### config.mk
export PLATFORM = asap7
export DESIGN_NAME = error_accumulator
export DESIGN_NICKNAME = d
export VERILOG_FILES = /design/src/rtl/error_accumulator.sv
export SDC_FILE = /design/constraint.sdc
export NUM_CORES = 1
export LEC_CHECK = 0
export ABC_AREA = 1
export BUFFER_PORTS_ARGS = -buffer_cell BUFx2_ASAP7_75t_R
export CAP_MARGIN = 40
export CORE_MARGIN = 1
export CORE_UTILIZATION = 55
export CORNER = BC
export DETAILED_ROUTE_END_ITERATION = 8
export GPL_ROUTABILITY_DRIVEN = 0
export PLACE_DENSITY = 0.78
export SETUP_SLACK_MARGIN = 10.0
export SLEW_MARGIN = 30
export SYNTH_ARGS = -nofsm -noshare
export SYNTH_HDL_FRONTEND = slang
export SYNTH_SLANG_ARGS = --single-unit
### constraint.sdc
# times in ps, capacitances in fF
create_clock -name clk -period 480 [get_ports clk]
set_input_delay 24 -clock clk [delete_from_list [all_inputs] [get_ports clk]]
set_output_delay 24 -clock clk [all_outputs]
set_load 1 [all_outputs]
### src/rtl/error_accumulator.sv
// error_accumulator: batch statistics over |E| from error_checker.
// Per batch of 2^SHIFT samples it produces a saturating sum of |E|, the mean,
// the maximum with its sample index, and a flag for max exceeding a threshold.
// It also pulses ld_er to clear error_checker's E register at batch start.
module error_accumulator #(
    parameter int WIDTH = 20,
    parameter int SHIFT = 4,
    parameter int ACC_W = 28
) (
    input  logic             clk,
    input  logic             rst,
    input  logic             start,
    input  logic             e_valid,
    input  logic [WIDTH-1:0] E,
    input  logic [WIDTH-1:0] threshold,
    output logic             ld_er,
    output logic             busy,
    output logic             done,
    output logic [ACC_W-1:0] sum_out,
    output logic             sat,
    output logic [WIDTH-1:0] mean_out,
    output logic [WIDTH-1:0] max_out,
    output logic [SHIFT-1:0] max_idx,
    output logic             over_thresh
);

    typedef enum logic [1:0] {
        IDLE  = 2'd0,
        CLEAR = 2'd1,
        ACCUM = 2'd2,
        DONE  = 2'd3
    } state_t;

    // Index of the final sample in a batch (SAMPLES-1 is all ones).
    localparam logic [SHIFT-1:0] LAST_IDX = '1;

    state_t           state_q, state_d;
    logic [SHIFT-1:0] cnt_q, cnt_d;
    logic [ACC_W-1:0] sum_q, sum_d;
    logic             sat_q, sat_d;
    logic [WIDTH-1:0] max_q, max_d;
    logic [SHIFT-1:0] idx_q, idx_d;
    logic             over_q, over_d;
    logic             ld_er_q, ld_er_d;
    logic             busy_q, busy_d;
    logic             done_q, done_d;

    logic [WIDTH-1:0] abs_e;
    logic [ACC_W:0]   sum_ext;
    logic             max_new;
    logic [WIDTH-1:0] max_post;
    logic [ACC_W-1:0] sum_shr;

    // Magnitude of E and the candidate sum/max for the current sample.
    // The most negative value maps to itself, which is correct as unsigned.
    always_comb begin
        abs_e    = E[WIDTH-1] ? (~E + WIDTH'(1)) : E;
        sum_ext  = {1'b0, sum_q} + (ACC_W+1)'(abs_e);
        max_new  = (abs_e > max_q);
        max_post = max_new ? abs_e : max_q;
    end

    // Next-state and next-result logic; status outputs are registered so
    // they line up with the state they describe.
    always_comb begin
        state_d = state_q;
        cnt_d   = cnt_q;
        sum_d   = sum_q;
        sat_d   = sat_q;
        max_d   = max_q;
        idx_d   = idx_q;
        over_d  = over_q;
        ld_er_d = 1'b0;
        busy_d  = 1'b0;
        done_d  = 1'b0;
        case (state_q)
            IDLE: begin
                if (start) begin
                    state_d = CLEAR;
                    ld_er_d = 1'b1;
                    busy_d  = 1'b1;
                    cnt_d   = '0;
                    sum_d   = '0;
                    sat_d   = 1'b0;
                    max_d   = '0;
                    idx_d   = '0;
                    over_d  = 1'b0;
                end
            end
            CLEAR: begin
                // E register is being cleared upstream; samples are ignored.
                state_d = ACCUM;
                busy_d  = 1'b1;
                cnt_d   = '0;
                sum_d   = '0;
                sat_d   = 1'b0;
                max_d   = '0;
                idx_d   = '0;
                over_d  = 1'b0;
            end
            ACCUM: begin
                busy_d = 1'b1;
                if (e_valid) begin
                    if (sum_ext[ACC_W]) begin
                        sum_d = '1;
                        sat_d = 1'b1;
                    end else begin
                        sum_d = sum_ext[ACC_W-1:0];
                    end
                    // Strictly greater, so ties keep the earliest index.
                    if (max_new) begin
                        max_d = abs_e;
                        idx_d = cnt_q;
                    end
                    cnt_d = cnt_q + SHIFT'(1);
                    if (cnt_q == LAST_IDX) begin
                        state_d = DONE;
                        busy_d  = 1'b0;
                        done_d  = 1'b1;
                        over_d  = (max_post > threshold);
                    end
                end
            end
            DONE: begin
                state_d = IDLE;
            end
            default: begin
                state_d = IDLE;
            end
        endcase
    end

    // State and result registers with synchronous active-low reset.
    always_ff @(posedge clk) begin
        if (!rst) begin
            state_q <= IDLE;
            cnt_q   <= '0;
            sum_q   <= '0;
            sat_q   <= 1'b0;
            max_q   <= '0;
            idx_q   <= '0;
            over_q  <= 1'b0;
            ld_er_q <= 1'b0;
            busy_q  <= 1'b0;
            done_q  <= 1'b0;
        end else begin
            state_q <= state_d;
            cnt_q   <= cnt_d;
            sum_q   <= sum_d;
            sat_q   <= sat_d;
            max_q   <= max_d;
            idx_q   <= idx_d;
            over_q  <= over_d;
            ld_er_q <= ld_er_d;
            busy_q  <= busy_d;
            done_q  <= done_d;
        end
    end

    // Mean is the sum scaled down by the batch size, clamped to WIDTH bits.
    always_comb begin
        sum_shr  = sum_q >> SHIFT;
        mean_out = sum_shr[WIDTH-1:0];
        if (|(sum_shr >> WIDTH)) begin
            mean_out = '1;
        end
    end

    assign ld_er       = ld_er_q;
    assign busy        = busy_q;
    assign done        = done_q;
    assign sum_out     = sum_q;
    assign sat         = sat_q;
    assign max_out     = max_q;
    assign max_idx     = idx_q;
    assign over_thresh = over_q;

endmodule

# After elaboration in Yosys (flattened, before gate mapping)
# Cells that the tools add are included.
# op_classes
n_addsub	3
bitwise	1
n_mux	32
eq_ne	9
reduce_logical	10
magnitude_cmp	2
# op_table
operator	count
$mux W20	5
$mux W28	3
$pmux W28 S3	1
$pmux W20 S3	1
$gt A20 B20 Y1	2
$add A28 B20 Y29	1
$pmux W4 S3	2
$add A20 B1 Y20 const B	1
$not A20 Y20	1
$mux W4	4
$reduce_and A4 Y1	3
$ne A2 B2 Y1 const B	5
$mux W1	9
$pmux W1 S3	3
$reduce_and A3 Y1	3
$pmux W2 S4	1
$mux W2	3
$add A4 B1 Y4 const B	1
$eq A2 B2 Y1 const B	2
$eq A4 B4 Y1 const B	1
$reduce_or A4 Y1	1
$reduce_bool A3 Y1	1
$eq A2 B1 Y1 const B	1
$logic_not A2 Y1	1
$reduce_and A2 Y1	1
# word_totals
output_inout_bits	77
wordCells	67
regBits	63

# Logic depth before layout (Yosys ltp)
# Gate-level depths: netlist of the first run.
# depth
ltp_word	9
ltp_mapped	27

# Least setup slack after synthesis of the first run
# Ideal clock, no wire load.
# synth_timing
path_type	input port to flip-flop
startpoint	input E[19]
endpoint	register sum_q[7] (netlist: sum_out[7])
arrival_time_ps	383.9
t_required_ps	465.6
path_slack_ps	81.6
setup_ps	14.4
n_path_buf	3
cell_stages	20
cell_sequence	BUFx6f > INVx2 > BUFx4f > AO21x1 > OAI22x1 > INVx2 > FAx1 > AND3x1 > OAI21x1 > OA21x2 > OAI21x1 > AO21x1 > AO21x1 > NAND3x1 > AND2x2 > NOR2x1 > INVx1 > BUFx3 > AO21x1 > OAI21x1
# synth_via
elab_chain_cells	7
# synth_lines
item	line_no	source
start, declared	14	input logic [WIDTH-1:0] E,
$not A20 Y20	57	abs_e = E[WIDTH-1] ? (~E + WIDTH'(1)) : E;
$add A20 B1 Y20	57	
$mux W20 (*)	57	
$add A28 B20 Y29 (*)	58	sum_ext = {1'b0, sum_q} + (ACC_W+1)'(abs_e);
$mux W28 (*)	104	if (sum_ext[ACC_W]) begin
$mux W28 (*)	103	if (e_valid) begin
$pmux W28 S3 (*)	76	case (state_q)
end signal, assigned	149	sum_q <= sum_d;
end, declared	39	logic [ACC_W-1:0] sum_q, sum_d;
# Every way passes the cells marked *; elsewhere a longest branch is shown, timed or not. The select of a mux whose other input is x is not followed.
# A chain may end at the register's enable or synchronous reset.

# Worst setup path in the final report of the first run
# layout_timing
startpoint	input E[3]
endpoint	register over_q (netlist: over_thresh)
# layout_via
elab_chain_cells	9
# layout_lines
item	line_no	source
$not A20 Y20	57	
$add A20 B1 Y20	57	
$mux W20 (*)	57	
$gt A20 B20 Y1	59	max_new = (abs_e > max_q);
$mux W20 (*)	-	
$gt A20 B20 Y1 (*)	120	over_d = (max_post > threshold);
$mux W1 (*)	116	if (cnt_q == LAST_IDX) begin
$mux W1 (*)	103	
$pmux W1 S3 (*)	76	
end signal, assigned	153	over_q <= over_d;
end, declared	43	logic over_q, over_d;
# Marked as above.

==> metrics.md, run 1 <==
| Metric | Value |
|---|---|
| Die Area | `266 um2` |
| Final ANT Viol Nets | `0` |
| Final WL | `2610 um` |
| FF-to-FF End | `over_thresh$_SDFFE_PN0P_` |
| VDD IR max | `1.85 mV` |
| Die height | `16.3 um` |
| Simple-Gate Fraction of Synth Area | `34.1%` |
| Hold WC Path Type | `in -> reg` |
| Chip Width | `16.3 um` |
| Commonest cells post-synth | `INVx1, NAND2x1, NOR2x1` |
| CTS tree | `built` |
| Flop2flop setup slack | `76 ps` |
| Primary FF master, synth | `DFFHQNx1` |
| DR iter-0 viols | `112` |
| Worst path required time | `518 ps` |
| Pwr dens | `around 5600 mW/mm2` |
| CP startpoint | `E[3]` |
| Worst slew margin | `49.3%` |
| Unique masters post-synth | `38` |
| Most used cell, CP | `NOR2x1` |
| Tcrit/Tclk final | `86.0%` |
| Unrepaired setup endpoints after global routing | `no` |
| CTS Buffer Depth | `2` |
| Hold Path End | `state_q[0]$_SDFFE_PN0P_` |
| Adder-Cell Fraction of Synth Area | `0.998%` |
| Pin count of the biggest net entering global routing | `30` |
| Critical path fanouts, max | `20` |
| Max frequency | `between 2 and 2.5 GHz` |
| Compound-Gate Fraction of Synth Area | `32.0%` |
| Mapped cell area | `113 um2` |
| FF-to-FF Start | `max_out[11]$_SDFFE_PN0P_` |
| Synth area leaders | `DFFHQNx1, NAND2x1, AOI21x1` |
| Gr ovfl total | `0` |
| Combinational family with the most area after synthesis | `simple AND/OR/NAND/NOR gates` |
| H-tree depth | `3` |
| Register area share after synthesis | `16.3%` |
| Syn_nets | `1,093` |
| Sink Count | `63` |
| Antenna cells | `0` |
| DR vias/cell | `7.16` |
| Slowest CP cell | `BUFx3` |
| Comb pwr share | `a little under half` |
| Final Slew Violations | `0` |
| Hold Startpoint | `start` |
| Fin cells | `1,269` |
| Most common cell in the synthesized netlist | `INVx1` |
| Area leader, netlist | `DFFHQNx1` |
| Post-DP HPWL | `~2200 um` |
| Post-Synthesis Cells | `1,048` |
| Int Power | `0.410 mW` |
| Avg WL per Cell | `2.06 um` |
| Crit path capture type | `flop` |
| Tightest Pin Transition | `approximately 160 ps` |
| Avg Inst Size Synth | `0.107 um2` |
| Yosys warns | `1` |
| Final core utilization | `62.1%` |
| IO Pins | `121` |
| Synth top area share | `between 10% and 20%` |
| P_leak | `80.1 nW` |
| WS Path Type | `in -> reg` |
| Inserted Clock Buffers | `9` |
| P_sw | `approximately 0.29 mW` |
| Post-CTS Setup Inserts | `0` |
| Max Cap Violations | `0` |
| Async SR Flop Fraction | `0%` |
| Nets | `1,205` |
| Clock skew | `roughly 3.7 ps` |
| CP startpoint kind | `primary input` |
| Final Hold Viols | `0` |
| Period minus WS final | `413 ps` |
| Status | `complete, no violations` |
| Hold Path Stages | `3` |
| First-pass GRT wire length | `a little over 4000 um` |
| Arrival time worst endpoint | `451 ps` |
| XOR/XNOR Fraction of Synth Area | `under 10%` |
| Largest stage delay, worst path | `32 ps` |
| Root buffer cell | `BUFx4` |
| Net Sw Frac | `41.4%` |
| Row cnt | `52` |
| TNS Setup | `0 ps` |
| CTS clk-pin slew, worst paths | `between 15 and 20 ps` |
| Area delta synth->final | `10.5%` |
| DR vias | `9,089` |
| Clk pwr share | `24.3%` |
| Register bit total from synthesis | `63` |
| Post-route DRC | `0` |
| Reg power frac | `slightly above 30%` |
| Initial Util | `56.2%` |
| Placed cell count | `1,250` |
| Pre-Repair DR Iteration Count | `4` |
| All-Layer GR Usage | `about an eighth` |
| Count of buffers from port buffering | `120` |
| Core ar. | `200 um2` |
| # setup viols final | `0` |
| Worst R2R Path Depth | `20` |
| Worst skew pair latency | `49 ps` |
| Vias in the first global route | `8,434` |
| Share of cells above drive strength 1 | `between 20% and 30%` |
[per-stage QoR]
step / setup WS, ps / area, um2 / total power [mW] / hold slack [ps]
2_1_floorplan: 81.6 / 113 / 0.494 / 24.5
3_3_place_gp: 28.5 / 122 / 0.533 / 38.2
3_5_place_dp: 19.8 / 122 / 0.535 / 38.8
4_1_cts: 74.1 / 124 / 0.701 / 7.04
5_1_grt: 51.9 / 124 / 0.722 / 7.02
6_report: 67.0 / 124 / 0.700 / 9.67
[timing repair]
action / CTS / global route
endpoints found under the setup margin: 0 / 0
hold buffers: 3 / 0
gates resized for setup: 0 / 0
endpoints found under the hold margin: 3 / 0
[layer usage]
layer / part of all wire, % / up-vias / wire (um) / track usage (%)
M1: - / 3631 / - / -
M2: 36 / 4773 / 929 / 28.2
M3: 49 / 579 / 1280 / 24.9
M4: 12 / 106 / 310 / 2.56
M5: 3.4 / 0 / 90 / 3.14
M6: 0 / 0 / 0 / 0
M7: 0 / - / 0 / 0
[worst max-delay path: cells and delay by family]
kind | cells | cell delay [ps]
AOI/OAI and AO/OA | 5 | 67
buffers and inverters | 4 | 80
and+or+nand+nor | 15 | 237
xor gates and xnor gates | 1 | 29
[cell usage in the layout, fill, tap and decap left out, types with 6 or more instances in the layout]
cell type  synthesis  routed
INVx1            159     159
NAND2x1          155     155
NOR2x1           132     132
BUFx2             24     124
AOI21x1          103     103
OAI21x1           97      97
AO21x1            67      67
DFFHQNx1          63      63
AND2x2            42      42
XOR2x2            37      37
AND3x1            32      32
AO32x1            25      25
BUFx3              4      12
XNOR2x2           11      11
NOR2x2             9       9
NAND2x2            9       9
NAND3x1            9       9
BUFx4              0       9
NOR3x1             8       8
AOI211x1           8       8
OAI22x1            7       7
MAJx2              7       7
OA211x2            7       7
INVx2              6       6
[kinds of logic after synthesis]
| logic type | Yosys count |
|---|---|
| simple gates | 407 |
| flops | 63 |
| buf+inv | 200 |
| xor+xnor | 50 |
| fa+ha+maj | 8 |
| compound gates | 320 |
[layout make-up]
cell class                 instances  area [um2]
tap                              104        3.03
sequential                        63        18.4
clock inverter                     4       0.437
multi-input combinational        785        83.6
timing repair buffer             136        10.2
clock buffer                      12        1.46
inverter                         165        7.30
fill                            1153        75.8
[worst max-delay path by stage]
stage	slack, ps	endpoint	depth (start not counted)
after global placement	29	over_thresh$_SDFFE_PN0P_	26
after detailed placement	20	over_thresh$_SDFFE_PN0P_	25
after CTS	74	over_thresh$_SDFFE_PN0P_	25
final	67	over_thresh$_SDFFE_PN0P_	25
after global routing	52	over_thresh$_SDFFE_PN0P_	26
after floorplan	82	sum_out[7]$_SDFFE_PN0P_	20
[power by group through the flow]
stage / clock, mW / sequential, mW / combinational, mW
2_1_floorplan: 0 / 0.220 / 0.274
3_3_place_gp: 0 / 0.221 / 0.312
3_5_place_dp: 0 / 0.221 / 0.314
4_1_cts: 0.172 / 0.213 / 0.316
5_1_grt: 0.179 / 0.214 / 0.330
6_report: 0.170 / 0.213 / 0.316
[state kept, by name, indices dropped and copies added (netlist names)]
register and cells:
max_idx 4, max_out 20, cnt_q 4, ld_er 1
done 1, sat 1, over_thresh 1, busy 1
state_q 2, sum_out 28
Note: power is estimated with default switching activity, not from simulation.
==> run 2, diff against run 1 <==
--- a/config.mk
+++ b/config.mk
@@ -16,2 +16,3 @@
 export PLACE_DENSITY = 0.78
+export RECOVER_POWER = 100
 export SETUP_SLACK_MARGIN = 10.0
--- a/constraint.sdc
+++ b/constraint.sdc
@@ -4,2 +4,2 @@
 set_output_delay 24 -clock clk [all_outputs]
-set_load 1 [all_outputs]
+set_load 5 [all_outputs]
==> metrics.md, run 2 (synthesis gave the netlist of run 1 again) <==
| Metric | Value |
|---|---|
| Root buffer cell | `BUFx4` |
| Status | `complete, no violations` |
| Arrival time worst endpoint | `481 ps (+30 ps)` |
| Sink Count | `63 (unchanged)` |
| Crit path capture type | `flop` |
| Crit path cell chain | `BUFx2 > INVx1 > BUFx2 > OR5x1 > NOR2x2 > XOR2x2 > INVx1 > OAI21x1 > NOR2x2 > NAND2x2 > NOR2x2 > AOI21x1 > BUFx2 > NAND2x1 > AOI21x1 > NOR2x1 > NAND2x1 > NOR2x1 > NAND2x2 > NOR2x1 > AOI21x1 > OAI21x1 > NAND2x1` |
| Critical path fanouts, max | `26 (+30%)` |
| Final Hold Viols | `0 (unchanged)` |
| Row cnt | `52 (unchanged)` |
| Final Slew Violations | `0 (unchanged)` |
| DR vias/cell | `7.23 (+0.95%)` |
| Die height | `16.3 um (unchanged)` |
| Multi-input logic area | `83.5 um2 (about the same)` |
| Avg WL per Cell | `2.06 um (+0.19%)` |
| Vias in the first global route | `8,434 (unchanged)` |
| Pin count of the biggest net entering global routing | `30 (unchanged)` |
| DR iter-0 viols | `111 (-0.89%)` |
| IO Pins | `121 (unchanged)` |
| Pre-Repair DR Iteration Count | `5 (+1)` |
| DR vias | `9,175 (+0.95%)` |
| Count of buffers from port buffering | `120 (unchanged)` |
| Flop2flop setup slack | `65 ps (-12 ps)` |
| Max frequency | `2.26 GHz (-6.8%)` |
| Pwr Total | `0.709 mW (+1.3%)` |
| Die Area | `266 um2 (unchanged)` |
| Commonest non-fill, non-tap cell in the layout | `INVx1` |
| TNS Setup | `0 ps (unchanged)` |
| VDD IR max | `1.85 mV (+0.22%)` |
| WS Path Type | `in -> reg` |
| Tcrit/Tclk final | `92.3% (+6.3 points)` |
| CP startpoint kind | `primary input` |
| Buffers & Inverters on Critical Path | `5 (+1)` |
| CTS Buffer Depth | `2 (unchanged)` |
| Share of cells above drive strength 1 | `24.3% (-0.34 points)` |
| Inserted Clock Buffers | `9 (unchanged)` |
| Max Cap Violations | `0 (unchanged)` |
| H-tree depth | `3 (unchanged)` |
| Most frequent cells in the layout | `INVx1, NAND2x1, NOR2x1` |
| Post-DP HPWL | `2160 um (unchanged)` |
| Antenna cells | `0 (unchanged)` |
| Final ANT Viol Nets | `0 (unchanged)` |
| Gr ovfl total | `0 (unchanged)` |
| Slowest CP cell | `BUFx2` |
| Hold WC Path Type | `in -> reg` |
| Family with the most delay on the worst path | `simple AND/OR/NAND/NOR gates` |
| Worst path required time | `518 ps (about the same)` |
| P_leak | `79.7 nW (-0.43%)` |
| Chip Width | `16.3 um (unchanged)` |
| Largest register FFs | `28 (unchanged)` |
| Storage element area | `18.4 um2 (unchanged)` |
| Core ar. | `200 um2 (unchanged)` |
| # setup viols final | `0 (unchanged)` |
| Period minus WS final | `443 ps (+30.2 ps)` |
| Largest stage delay, worst path | `50 ps (+18 ps)` |
| CTS clk-pin slew, worst paths | `19 ps (about the same)` |
| Nets | `1,205 (unchanged)` |
| Final WL | `2620 um (+0.19%)` |
| All-Layer GR Usage | `12.1% (unchanged)` |
| Worst slew margin | `49.1% (-0.17 points)` |
| CTS tree | `built` |
| Unrepaired setup endpoints after global routing | `no` |
| Pwr dens | `5720 mW/mm2 (+1.5%)` |
| First-pass GRT wire length | `4130 um (unchanged)` |
| Tightest Pin Transition | `163 ps (+0.532 ps)` |
| Post-route DRC | `0 (unchanged)` |
| Initial Util | `56.2% (unchanged)` |
| Worst skew pair latency | `49 ps (about the same)` |
| Area delta synth->final | `10.3%` |
| Fillcell total | `1,157 (+0.35%)` |
| Clock skew | `3.56 ps (-0.112 ps)` |
## run 2: changes by cell type in the layout (fill, tap and decap cells not counted)
cell     change
BUFx2        +5
BUFx3        -4
INVx1        +3
INVx2        -3
BUFx6f       -1
NAND2x1      +1
NAND2x2      -1
## run 2: routing by layer
layer | vias up | track usage (%) | wire, um
M5 | 0 | 3.14 | 90
M2 | 4839 | 28.2 | 934
M3 | 600 | 24.9 | 1290
M1 | 3631 | - | -
M6 | 0 | 0 | 0
M7 | - | 0 | 0
M4 | 105 | 2.56 | 306
## run 2: cell type report
class	count	share of cell area, %
tap	104	2.44
sequential	63	14.8
inverter	165	5.85
clock buffer	12	1.17
clock inverter	4	0.352
timing repair buffer	136	8.08
multi-input combinational	785	67.3
## run 2: power by group
part	leakage [nW]	total, mW	internal, mW	switching, mW
clock network	1.54	0.171	0.0826	0.0882
logic	67.8	0.325	0.120	0.205
registers	10.4	0.213	0.207	0.00663
## run 2: path summary, 6_finish.rpt
check	startpoint	end	cells past startpoint
worst max-delay path	E[19]	over_thresh$_SDFFE_PN0P_	23
worst min-delay path	start	state_q[0]$_SDFFE_PN0P_	3
worst max register to register	max_out[11]$_SDFFE_PN0P_	over_thresh$_SDFFE_PN0P_	18
worst min register to register	sum_out[5]$_SDFFE_PN0P_	sum_out[5]$_SDFFE_PN0P_	1
## run 2: per-stage QoR
step / worst slack (ps) / utilization [%] / cells / hold slack (ps) / instance area (um2)
4_1_cts: 74.1 / 62.1 / 1269 / 7.04 / 124
3_3_place_gp: 28.5 / 61.1 / 1250 / 38.2 / 122
3_5_place_dp: 19.8 / 61.1 / 1250 / 38.8 / 122
2_1_floorplan: 81.5 / - / 1048 / 24.5 / 113
6_report: 36.8 / 62.0 / 1269 / 9.17 / 124
5_1_grt: 28.8 / 62.0 / 1269 / 7.02 / 124
## run 2: repair_timing
item | 4_1_cts | 5_1_grt
setup buffers | 0 | 0
endpoints found under the hold margin | 3 | 0
gates resized for setup | 0 | 0
hold buffers | 3 | 0
## run 2: worst register-to-register path: stages, from the launching register on
cell      delay (ps)
DFFHQNx1          55
INVx1             27
AOI21x1           16
NOR2x1            11
NOR2x1            13
NAND2x1           20
NOR3x1            15
OAI21x1           31
AOI21x1           16
BUFx2             46
NAND2x1           53
AOI21x1           15
OAI21x1           18
NOR2x2            16
NAND2x2           14
NOR2x1            11
AOI21x1           12
OAI21x1           10
NAND2x1            8
==> run 3, diff against run 2 <==
Settings changed: CORE_UTILIZATION 55 to 25, PLACE_DENSITY 0.78 to default.
==> metrics.md, run 3 (synthesis gave the netlist of run 1 again) <==
| Metric | Value |
|---|---|
| Status | `complete, no violations` |
| Post-CTS sizing | `0 (unchanged)` |
| FF-to-FF End | `over_thresh$_SDFFE_PN0P_` |
| CTS Buffer Depth | `2 (unchanged)` |
| Sink Count | `63 (unchanged)` |
| Hold WC Path Type | `in -> reg` |
| Final WL | `3160 um (+21%)` |
| Post-DP HPWL | `2660 um (+23%)` |
| Clock skew | `3.31 ps (-0.251 ps)` |
| Comb pwr share | `44.3% (-1.5 points)` |
| Hold Path End | `state_q[0]$_SDFFE_PN0P_` |
| Die height | `23.2 um (+42%)` |
| Core ar. | `446 um2 (+120%)` |
| Worst skew pair latency | `50 ps (about the same)` |
| Max frequency | `2.29 GHz (+1.7%)` |
| Area delta synth->final | `12.2%` |
| Avg WL per Cell | `2.38 um (+16%)` |
| TNS Setup | `0 ps (unchanged)` |
| Reg power frac | `28.8% (-1.3 points)` |
| Fillcell total | `2,183 (+89%)` |
| Critical path fanouts, max | `10 (-62%)` |
| Net Sw Frac | `40.7% (-1.5 points)` |
| Root buffer cell | `BUFx4` |
| Final Slew Violations | `0 (unchanged)` |
| # setup viols final | `0 (unchanged)` |
| Worst slew margin | `64.9% (+16 points)` |
| Final ANT Viol Nets | `0 (unchanged)` |
| M3 wire length | `1540 um (+20%)` |
| Chip Width | `23.2 um (+42%)` |
| Inserted Clock Buffers | `9 (unchanged)` |
| CTS clk-pin slew, worst paths | `18 ps (about the same)` |
| Hold Path Stages | `3 (unchanged)` |
| Initial Util | `25.2% (-31 points)` |
| DR iter-0 viols | `158 (+42%)` |
| H-tree depth | `3 (unchanged)` |
| Pwr dens | `5880 mW/mm2 (+2.8%)` |
| Final core utilization | `28.3% (-34 points)` |
| Flop2flop setup slack | `84 ps (+19 ps)` |
| Worst path required time | `521 ps (+2 ps)` |
| Worst R2R Path Depth | `18 (unchanged)` |
| Crit path capture type | `flop` |
| VDD IR max | `2.00 mV (+7.8%)` |
| All-Layer GR Usage | `7.09% (-5.0 points)` |
| M4 WL post-DR | `309 um (+0.98%)` |
| P_sw | `0.302 mW (+0.76%)` |
| IO Pins | `121 (unchanged)` |
| Share of cells above drive strength 1 | `24.2% (-0.083 points)` |
| Arrival time worst endpoint | `477 ps (-5 ps)` |
| Commonest non-fill, non-tap cell in the layout | `INVx1` |
| Vias in the first global route | `8,631 (+2.3%)` |
| Nets | `1,209 (+0.33%)` |
| DR vias | `9,154 (-0.23%)` |
| Pin count of the biggest net entering global routing | `30 (unchanged)` |
| First-pass GRT wire length | `4690 um (+13%)` |
| Largest register FFs | `28 (unchanged)` |
| Die Area | `539 um2 (+100%)` |
| Antenna cells | `0 (unchanged)` |
| Most frequent cells in the layout | `INVx1, NAND2x1, NOR2x1` |
| Period minus WS final | `436 ps (-7.29 ps)` |
| Tcrit/Tclk final | `90.8% (-1.5 points)` |
| Unrepaired setup endpoints after global routing | `no` |
| Pre-Repair DR Iteration Count | `4 (-1)` |
| Max Cap Violations | `0 (unchanged)` |
| Clk pwr share | `26.9% (+2.8 points)` |
| WS Path Type | `in -> reg` |
| Gr ovfl total | `0 (unchanged)` |
| M2 Wirelength | `1190 um (+27%)` |
| DR vias/cell | `6.91 (-4.4%)` |
| Count of buffers from port buffering | `120 (unchanged)` |
| Tightest Pin Transition | `112 ps (-50.6 ps)` |
| P_leak | `80.5 nW (+0.96%)` |
| Hold Startpoint | `start` |
| CTS tree | `built` |
| FF-to-FF Start | `max_out[17]$_SDFFE_PN0P_` |
| Row cnt | `78 (+50%)` |
| Int Power | `0.439 mW (+7.3%)` |
| CP startpoint kind | `primary input` |
| Post-route DRC | `0 (unchanged)` |
| Final Hold Viols | `0 (unchanged)` |
## run 3: critical path, cell delays in order
cell     delay, ps
BUFx2           15
NOR2x1          14
NAND2x1         23
NOR2x1          32
NAND3x2         22
NOR2x1          27
XOR2x2          35
INVx1           13
OAI21x1         12
NOR2x2          14
NAND2x1         21
NOR2x2          12
AOI21x1         37
INVx1           37
NAND2x1         28
AOI21x1         11
OAI21x1         17
NOR2x2          14
NAND2x1         16
NOR2x1          13
AOI21x1         12
OAI21x1         10
NAND2x1          9
## run 3: layout make-up
cell class              instances  area (um2)  share of cell area (%)
repair buffers                140        10.5                    8.34
well taps                     156        4.55                    3.60
clock buffers                  13        1.98                    1.57
inverters                     165        7.26                    5.75
flip-flops and latches         63        18.4                    14.6
multi-input cells             785        83.3                    66.0
clock inverters                 3       0.219                   0.173
## run 3: power by group through the flow
stage / clock network [mW] / registers (mW) / logic, mW
final: 0.199 / 0.213 / 0.329
after global routing: 0.206 / 0.214 / 0.344
after CTS: 0.202 / 0.213 / 0.331
after detailed placement: 0 / 0.221 / 0.330
after global placement: 0 / 0.221 / 0.328
after floorplan: 0 / 0.220 / 0.284
## run 3: worst max-delay path by stage
stage / startpoint / end / cells past startpoint
after floorplan: E[19] / sum_out[7]$_SDFFE_PN0P_ / 20
after global placement: E[0] / over_thresh$_SDFFE_PN0P_ / 26
after detailed placement: E[0] / over_thresh$_SDFFE_PN0P_ / 26
after CTS: E[0] / over_thresh$_SDFFE_PN0P_ / 26
after global routing: E[3] / over_thresh$_SDFFE_PN0P_ / 23
final: E[5] / over_thresh$_SDFFE_PN0P_ / 23
## run 3: what timing repair did
item | in CTS | in global routing
setup buffers | 0 | 0
hold endpoints to repair | 3 | 0
hold buffers | 3 | 0
## run 3: layer usage
metal	GRT usage [%]	share of wire, %	vias up
M1	-	-	3638
M2	15.1	38	4961
M3	14.4	49	459
M4	3.05	9.8	94
M5	1.88	3.8	2
M6	0	0	0
M7	0	0	-
## run 3: stage by stage
stage                     cell area, um2  setup WS, ps  total power, mW  cells  hold slack (ps)
after detailed placement             124          23.9            0.551   1306             38.8
after global placement               124          30.0            0.549   1305             38.5
final                                126          44.1            0.741   1325             9.01
after global routing                 126          28.8            0.764   1325             6.17
after floorplan                      113          81.5            0.504   1048             24.5
after CTS                            127          81.5            0.747   1325             6.19
